**src/rtl/muldiv_seq.sv**
```systemverilog
// Iterative multiply/divide sequencer that owns the HI/LO registers.
// One shared add/subtract path serves mult/multu (shift-add) and div/divu
// (restoring divide). Signed ops run on magnitudes, with the sign fixed in SIGN.
//
// Ports:
//   i_clk, i_rst       clock; synchronous active-high reset
//   i_con_Start        start request, sampled in IDLE/DONE only
//   i_con_Op           00 mult, 01 multu, 10 div, 11 divu
//   i_data_A/B         rs / rt operands, captured at start
//   i_con_MtHi/MtLo    write i_data_A into HI/LO when idle and not starting
//   o_data_Hi/Lo       HI/LO registers
//   o_con_Busy         high in CALC and SIGN
//   o_con_Done         one-cycle pulse once HI/LO hold a new result
module muldiv_seq #(
  parameter int unsigned WIDTH = 32
) (
  input  logic             i_clk,
  input  logic             i_rst,
  input  logic             i_con_Start,
  input  logic [1:0]       i_con_Op,
  input  logic [WIDTH-1:0] i_data_A,
  input  logic [WIDTH-1:0] i_data_B,
  input  logic             i_con_MtHi,
  input  logic             i_con_MtLo,
  output logic [WIDTH-1:0] o_data_Hi,
  output logic [WIDTH-1:0] o_data_Lo,
  output logic             o_con_Busy,
  output logic             o_con_Done
);

  localparam int unsigned CntW = $clog2(WIDTH + 1);

  typedef enum logic [1:0] {StIdle, StCalc, StSign, StDone} state_e;

  state_e               state_q, state_d;
  // Multiply: {upper accumulator, multiplier}. Divide: {remainder, quotient}.
  logic [2*WIDTH-1:0]   acc_q, acc_d;
  // Multiplicand magnitude (multiply) or divisor magnitude (divide).
  logic [WIDTH-1:0]     opb_q, opb_d;
  logic                 is_div_q, is_div_d;
  logic                 neg_res_q, neg_res_d;
  logic                 neg_rem_q, neg_rem_d;
  logic [CntW-1:0]      cnt_q, cnt_d;
  logic [WIDTH-1:0]     hi_q, hi_d, lo_q, lo_d;

  // Start-time operand preparation.
  logic             st_signed, st_div, st_div_zero, st_a_neg, st_b_neg;
  logic [WIDTH-1:0] st_a_mag, st_b_mag;

  always_comb begin
    st_signed   = ~i_con_Op[0];
    st_div      = i_con_Op[1];
    st_div_zero = st_div & (i_data_B == '0);
    // Divide by zero runs A through unsigned so the remainder comes out as A
    // verbatim and no sign fix is applied.
    st_a_neg    = st_signed & i_data_A[WIDTH-1] & ~st_div_zero;
    st_b_neg    = st_signed & i_data_B[WIDTH-1];
    st_a_mag    = st_a_neg ? ('0 - i_data_A) : i_data_A;
    st_b_mag    = st_b_neg ? ('0 - i_data_B) : i_data_B;
  end

  // Shared add/subtract path. WIDTH+2 bits: divide needs the bit shifted out
  // of the remainder plus a borrow bit; multiply needs the carry-out.
  logic [WIDTH:0]   rem_sh;
  logic [WIDTH+1:0] add_a, add_b, add_res;
  logic             borrow;

  always_comb begin
    rem_sh  = acc_q[2*WIDTH-1:WIDTH-1];
    add_a   = is_div_q ? {1'b0, rem_sh} : {2'b00, acc_q[2*WIDTH-1:WIDTH]};
    add_b   = {2'b00, opb_q};
    add_res = is_div_q ? (add_a - add_b) : (add_a + add_b);
    borrow  = add_res[WIDTH+1];
  end

  // Sign fix-up values for the SIGN step.
  logic [2*WIDTH-1:0] prod_fix;
  logic [WIDTH-1:0]   quot_fix, rem_fix;

  always_comb begin
    prod_fix = neg_res_q ? ('0 - acc_q) : acc_q;
    quot_fix = neg_res_q ? ('0 - acc_q[WIDTH-1:0]) : acc_q[WIDTH-1:0];
    rem_fix  = neg_rem_q ? ('0 - acc_q[2*WIDTH-1:WIDTH]) : acc_q[2*WIDTH-1:WIDTH];
  end

  always_comb begin
    state_d   = state_q;
    acc_d     = acc_q;
    opb_d     = opb_q;
    is_div_d  = is_div_q;
    neg_res_d = neg_res_q;
    neg_rem_d = neg_rem_q;
    cnt_d     = cnt_q;
    hi_d      = hi_q;
    lo_d      = lo_q;

    unique case (state_q)
      StIdle, StDone: begin
        if (i_con_Start) begin
          // Start wins over any simultaneous Mt write.
          is_div_d  = st_div;
          neg_res_d = st_a_neg ^ st_b_neg;
          neg_rem_d = st_div & st_a_neg;
          cnt_d     = '0;
          if (st_div) begin
            acc_d = {{WIDTH{1'b0}}, st_a_mag};
            opb_d = st_b_mag;
          end else begin
            acc_d = {{WIDTH{1'b0}}, st_b_mag};
            opb_d = st_a_mag;
          end
          state_d = StCalc;
        end else begin
          if (i_con_MtHi) hi_d = i_data_A;
          if (i_con_MtLo) lo_d = i_data_A;
          state_d = StIdle;
        end
      end

      StCalc: begin
        if (is_div_q) begin
          if (!borrow) acc_d = {add_res[WIDTH-1:0], acc_q[WIDTH-2:0], 1'b1};
          else         acc_d = {acc_q[2*WIDTH-2:0], 1'b0};
        end else begin
          if (acc_q[0]) acc_d = {add_res[WIDTH:0], acc_q[WIDTH-1:1]};
          else          acc_d = {1'b0, acc_q[2*WIDTH-1:1]};
        end
        cnt_d = cnt_q + CntW'(1);
        if (cnt_q == CntW'(WIDTH - 1)) state_d = StSign;
      end

      StSign: begin
        if (is_div_q) begin
          lo_d = quot_fix;
          hi_d = rem_fix;
        end else begin
          {hi_d, lo_d} = prod_fix;
        end
        state_d = StDone;
      end

      default: state_d = StIdle;
    endcase
  end

  always_ff @(posedge i_clk) begin
    if (i_rst) begin
      state_q   <= StIdle;
      acc_q     <= '0;
      opb_q     <= '0;
      is_div_q  <= 1'b0;
      neg_res_q <= 1'b0;
      neg_rem_q <= 1'b0;
      cnt_q     <= '0;
      hi_q      <= '0;
      lo_q      <= '0;
    end else begin
      state_q   <= state_d;
      acc_q     <= acc_d;
      opb_q     <= opb_d;
      is_div_q  <= is_div_d;
      neg_res_q <= neg_res_d;
      neg_rem_q <= neg_rem_d;
      cnt_q     <= cnt_d;
      hi_q      <= hi_d;
      lo_q      <= lo_d;
    end
  end

  assign o_data_Hi  = hi_q;
  assign o_data_Lo  = lo_q;
  assign o_con_Busy = (state_q == StCalc) || (state_q == StSign);
  assign o_con_Done = (state_q == StDone);

endmodule

```
**config.mk**
```make
export PLATFORM = asap7
export DESIGN_NAME = muldiv_seq
export DESIGN_NICKNAME = d
export VERILOG_FILES = /design/src/rtl/muldiv_seq.sv
export SDC_FILE = /design/constraint.sdc
export NUM_CORES = 1
export LEC_CHECK = 0
export BUFFER_PORTS_ARGS = -buffer_cell BUFx2_ASAP7_75t_R
export CORE_MARGIN = 1
export CORE_UTILIZATION = 67
export CORNER = TC
export CTS_CLUSTER_SIZE = 40
export DETAILED_ROUTE_END_ITERATION = 8
export PLACE_DENSITY = 0.95
export SLEW_MARGIN = 0
export SYNTH_ARGS = -nofsm -noshare
export SYNTH_HDL_FRONTEND = slang
export SYNTH_SLANG_ARGS = --single-unit
export TNS_END_PERCENT = 20
```
**constraint.sdc**
```tcl
# times in ps, capacitances in fF
create_clock -name i_clk -period 1330 [get_ports i_clk]
set_input_delay 266 -clock i_clk [delete_from_list [all_inputs] [get_ports i_clk]]
set_output_delay 266 -clock i_clk [all_outputs]
set_load 0.5 [all_outputs]
```
==> summary.txt, run 1 <==
Top post-synthesis cells by area - DFFHQNx1 18%, AO21x1 10%, XNOR2x2 8.2%, OA211x2 6.7%, OA21x2 5.3%
Register area share after synthesis - 18.5%
Clock Skew - 7.86 ps
Core footprint - 400 sq um
Clock-pin slew on the worst setup and hold paths - 19 ps
# resized after CTS - 0
Vias in the first global route - 20518
Ports - 137
Final ANT Viol Nets - 0
Sequential share of power - 27.9%
Asr flop ratio synth - 0%
Gpl congestion - 0.688
Crit-path cells - INVx4, BUFx3, AO31x2, XNOR2x2, XNOR2x2, OR5x1, AND2x2, OA211x2, OAI21x1, AND2x2, XNOR2x2, AO221x1
Synth warnings - 1
Sw Share - 37.8%
Initial core utilization - 67.4%
NetSw - 260 uW
Hold Violations, Final - 0
Fillers - 1755
Via count - 24014
Vias per cell - 9.81
Port-buffer cells - 136
Commonest non-fill, non-tap cells in the layout - 313 x AO21x1, 180 x INVx1, 168 x DFFHQNx1
Synth-to-Final Area Change - 2.59%
Slew Viols, Final - 0
WL M4 - 1780 microns
Die Footprint - 487 sq um
Wire per inst - 3.23 microns
GRT Total Usage - 18.8%
RSZ-0062 raised after global routing - no
CP delay by family, top - compound AO/OA/AOI/OAI gates
TNS Setup - 0 ps
# clock sinks - 171
# diodes - 0
Fmax - 1.16 GHz
Hold Buf Count CTS - 0
Worst hold start - o_data_Lo[23]
Internal power - 428 uW
Critical Path Fanout Max - 84
CP bufs+invs - 2
Crit path time final - 864 ps
Ys flop type - DFFHQNx1
Worst path max stage delay - 123 ps
Crit path from - is_div_q
# DRC - 0
Gate power share - 49.6%
Slowest stage cell on the critical path - DFFHQNx3
Reg2reg start - is_div_q
Result of the run - completed
Critical Path Most Common Cell - XNOR2x2
Crit path DAT - 949 ps
Nets@finish - 2360
Initial DRC Count - 882
Clock Latency Late Sink - 92 ps
Hold WS - 61.3 ps
Routed M2 length - 2050 microns
Period utilization - 65.0%
Maxcap violations - 0
Root Buffer - BUFx4
Grt ovf - 0
Die height - 22.1 microns
Post-CTS Repair Setup Buffers - 0
Setup crit start kind - register
Hold crit path type - register to register
H-tree levels - 4
Number of synthesized register bits - 171
Router iterations before antenna repair - 4
Drt total wl - 7920 microns
Slew Limit Headroom - 16.5%
Mapped cell area - 270 sq um
Clock power share - 22.5%
Rows - 74
CTS tree - done
Syn_area_per_cell - 0.116 sq um
PD cells - 2490 nW/um^2
TritonCTS Buffers - 17
Pin count of the biggest net entering global routing - 144
VDD IR max - 1680 uV
Syn nets - 2387
Global-route wire length before repair - 11500 microns
Share of layout cells above drive strength 1 - 40.2%
CP required - 1415 ps
Setup-failing EPs final - 0
Slew at the pin closest to its max-slew limit - 267 ps
Post-detail-place hpwl - 5840 microns
M3 WL - 3600 microns
Crit path kind - register to register
Die X - 22.1 microns
Synth Instances - 2315
Worst-case clock buffer depth - 2
Post-synthesis cell type count - 49
Synth top area share - 18.5%
Area leader, netlist - DFFHQNx1
Crit end category - register
Most common cell after layout, fill and taps aside - AO21x1
Static leakage - 242 nW
## sequential cells by signal, summed over array words and instances (netlist names)
signal and flops:
opb_q 32, neg_rem_q 1, o_data_Hi 32, acc_q 64, cnt_q 6, is_div_q 1, neg_res_q 1, o_data_Lo 32
state_q 2
## Yosys cell counts, types with 25 or more instances
cell type  count
XNOR2x2      138
AND2x2       144
AOI211x1      30
OA211x2      154
NOR2x1        68
OR2x2         50
AO21x1       313
XOR2x2        48
AND5x1        33
OAI21x1       45
OR4x1         25
OA21x2       141
BUFx2        172
INVx1        182
AO221x1       35
NAND2x1      136
AND4x1        60
AND3x1        71
OR3x1         80
DFFHQNx1     171
## layout make-up
type                       instances  area, sq um  share of cell area, %
clock buffer                      26         5.38                   1.94
clock inverter                     6         1.12                  0.406
inverter                         183         8.08                   2.92
multi-input combinational       1769          197                   71.1
sequential                       171         49.9                   18.0
tap                              148         4.32                   1.56
timing repair buffer             146         11.2                   4.05
## power groups by stage
| stage | logic [mW] | registers, mW | clock network, mW |
|---|---|---|---|
| 6_report | 0.342 | 0.192 | 0.155 |
| 5_1_grt | 0.349 | 0.192 | 0.157 |
| 4_1_cts | 0.334 | 0.191 | 0.152 |
| 3_5_place_dp | 0.332 | 0.196 | 0 |
| 3_3_place_gp | 0.327 | 0.196 | 0 |
| 2_1_floorplan | 0.308 | 0.182 | 0 |
## metrics by stage
| stage | instance area (sq um) | instances | total power [mW] | worst slack (ps) | util (%) |
|---|---|---|---|---|---|
| after global placement | 270 | 2416 | 0.523 | 487 | 67.4 |
| after floorplan | 270 | 2315 | 0.490 | 544 | - |
| after global routing | 277 | 2449 | 0.698 | 470 | 69.1 |
| final | 277 | 2449 | 0.689 | 466 | 69.1 |
| after detailed placement | 270 | 2416 | 0.528 | 476 | 67.4 |
| after CTS | 276 | 2448 | 0.677 | 513 | 69.0 |
## worst paths after layout
| kind | depth (start not counted) | endpoint | slack, ps |
|---|---|---|---|
| max | 12 | acc_q[32] | 466 |
| min reg2reg | 1 | o_data_Lo[23] | 61 |
| max reg2reg | 12 | acc_q[32] | 466 |
| min | 1 | o_data_Lo[23] | 61 |
## logic make-up after synthesis
logic type	Yosys count	synth area share, %
buffers and inverters	375	8.59
adders and majority gates	17	0.854
and+or+nand+nor	717	25.3
AOI/OAI and AO/OA	844	35.4
DFF	171	18.5
xor gates and xnor gates	191	11.4
## worst register-to-register path, stage by stage (launching register included)
cell	delay, ps
DFFHQNx3	123
INVx4	106
BUFx3	123
AO31x2	79
XNOR2x2	43
XNOR2x2	37
OR5x1	45
AND2x2	25
OA211x2	49
OAI21x1	107
AND2x2	59
XNOR2x2	36
AO221x1	29
## routing by layer
layer,up-vias,part of all wire [%],track usage (%)
M1,8272,-,-
M2,12121,26,39.6
M3,3133,45,36.5
M4,454,22,9.80
M5,30,5.8,6.51
M6,4,0.49,0.437
M7,-,0.025,0
No activity file was read; power rests on OpenSTA's default activity.
==> run 2, diff against run 1 <==
Settings changed: CORE_UTILIZATION 67 to 63, PLACE_DENSITY 0.95 to 0.9.
Clock period 1330 ps to 820 ps, I/O delays scaled along.
==> summary.txt, run 2 (same netlist as run 1, synthesis figures left out) <==
Crit path DAT - 817 ps (-132 ps)
Die height - 22.7 microns (+2.8%)
CTS tree - done
TritonCTS Buffers - 17 (unchanged)
Placed Cells - 2427 (+0.46%)
Core footprint - 423 sq um (+5.7%)
RSZ-0062 raised after global routing - no
Global-route wire length before repair - 11500 microns (about the same)
Maxcap violations - 0 (unchanged)
Fmax - 1.37 GHz (+18%)
Hold crit path type - register to register
Clock Skew - 7.66 ps (-0.197 ps)
Pin count of the biggest net entering global routing - 103 (-28%)
Router iterations before antenna repair - 4 (unchanged)
Slowest stage cell on the critical path - OAI21x1
Crit-path cells - AND4x2, NAND2x1, OR4x1, OA211x2, OR4x1, OR3x1, OR5x1, OA211x2, OAI21x1, AND2x2, XNOR2x2, AO221x1
Setup crit start kind - register
Initial core utilization - 63.7% (-3.7 points)
GRT Total Usage - 17.9% (-1.0 points)
Die X - 22.7 microns (+2.8%)
Hold Buf Count CTS - 0 (unchanged)
Crit path time final - 733 ps (-132 ps)
Static leakage - 242 nW (about the same)
DP Area - 270 sq um (+0.29%)
Hold Violations, Final - 0 (unchanged)
Share of layout cells above drive strength 1 - 40.4% (+0.16 points)
Crit path kind - register to register
Worst path max stage delay - 101 ps (-21 ps)
H-tree levels - 4 (unchanged)
Final core utilization - 65.4% (-3.7 points)
Most common cell after layout, fill and taps aside - AO21x1
Final ANT Viol Nets - 0 (unchanged)
Wire per inst - 3.20 microns (-1.1%)
# diodes - 0 (unchanged)
CP required - 905 ps (-510 ps)
Overall power - 1.11 mW (+62%)
Period utilization - 89.3% (+24 points)
Clock Latency Late Sink - 92 ps (about the same)
Critical Path Fanout Max - 25 (-70%)
Slew at the pin closest to its max-slew limit - 259 ps (-7.81 ps)
Port-buffer cells - 136 (unchanged)
Crit end category - register
VDD IR max - 2280 uV (+36%)
Commonest non-fill, non-tap cells in the layout - 313 x AO21x1, 180 x INVx1, 168 x DFFHQNx1
Rows - 76 (+2.7%)
Root Buffer - BUFx4
Worst Setup Slack, final - 87.5 ps (-378 ps)
Drt total wl - 7870 microns (-0.67%)
CP bufs+invs - 0 (-2)
# resized after CTS - 0 (unchanged)
Worst slack at placement - 70.6 ps (-406 ps)
Synth-to-Final Area Change - 2.70%
TNS Setup - 0 ps (unchanged)
Gpl congestion - 0.669 (-2.7%)
Hold WS - 59.5 ps (-1.77 ps)
Design area - 277 sq um (+0.11%)
Vias in the first global route - 20472 (-0.22%)
Post-route insts no fill - 2459 (+0.41%)
# DRC - 0 (unchanged)
Initial DRC Count - 773 (-12%)
Die Footprint - 515 sq um (+5.8%)
Top reg by flops - acc_q
Via count - 23756 (-1.1%)
# clock sinks - 171 (unchanged)
Post-detail-place hpwl - 5930 microns (+1.6%)
Vias per cell - 9.66 (-1.5%)
Nets@finish - 2366 (+0.25%)
Largest register FFs - 64 (unchanged)
Clock-pin slew on the worst setup and hold paths - 20 ps (about the same)
CP delay by family, top - simple AND/OR/NAND/NOR gates
Slew Limit Headroom - 18.9% (+2.4 points)
Setup-failing EPs final - 0 (unchanged)
Ports - 137 (unchanged)
Result of the run - completed
Grt ovf - 0 (unchanged)
Post-CTS Repair Setup Buffers - 0 (unchanged)
Slew Viols, Final - 0 (unchanged)
PD cells - 4020 nW/um^2 (+61%)
Worst-case clock buffer depth - 2 (unchanged)
-- run 2: cell type report --
class,instances,area [sq um]
tap,152,4.43
sequential,171,49.9
inverter,183,8.08
multi-input combinational,1769,197
timing repair buffer,152,11.4
clock inverter,7,1.18
fill,2037,146
clock buffer,25,5.26
-- run 2: worst paths after layout --
kind            startpoint       endpoint  slack, ps  cells past startpoint
max               opb_q[5]      acc_q[32]         87                     12
min          o_data_Lo[22]  o_data_Lo[22]         60                      1
max reg2reg       opb_q[5]      acc_q[32]         87                     12
min reg2reg  o_data_Lo[22]  o_data_Lo[22]         60                      1
-- run 2: power by group --
group          total, mW  switching (mW)  internal, mW  leakage (nW)
Combinational      0.555           0.275         0.280           195
Sequential         0.310          0.0365         0.273          38.5
Clock              0.248           0.109         0.139          8.85
Total               1.11           0.420         0.692           242
-- run 2: routing by layer --
metal	wire (microns)	track usage (%)	vias to the layer above	part of all wire, %
M4	1680	8.28	351	21
M6	11	0	0	0.14
M5	303	4.30	23	3.9
M2	2210	39.2	12260	28
M7	0	0	-	0
M1	-	-	8283	-
M3	3660	35.5	2839	47
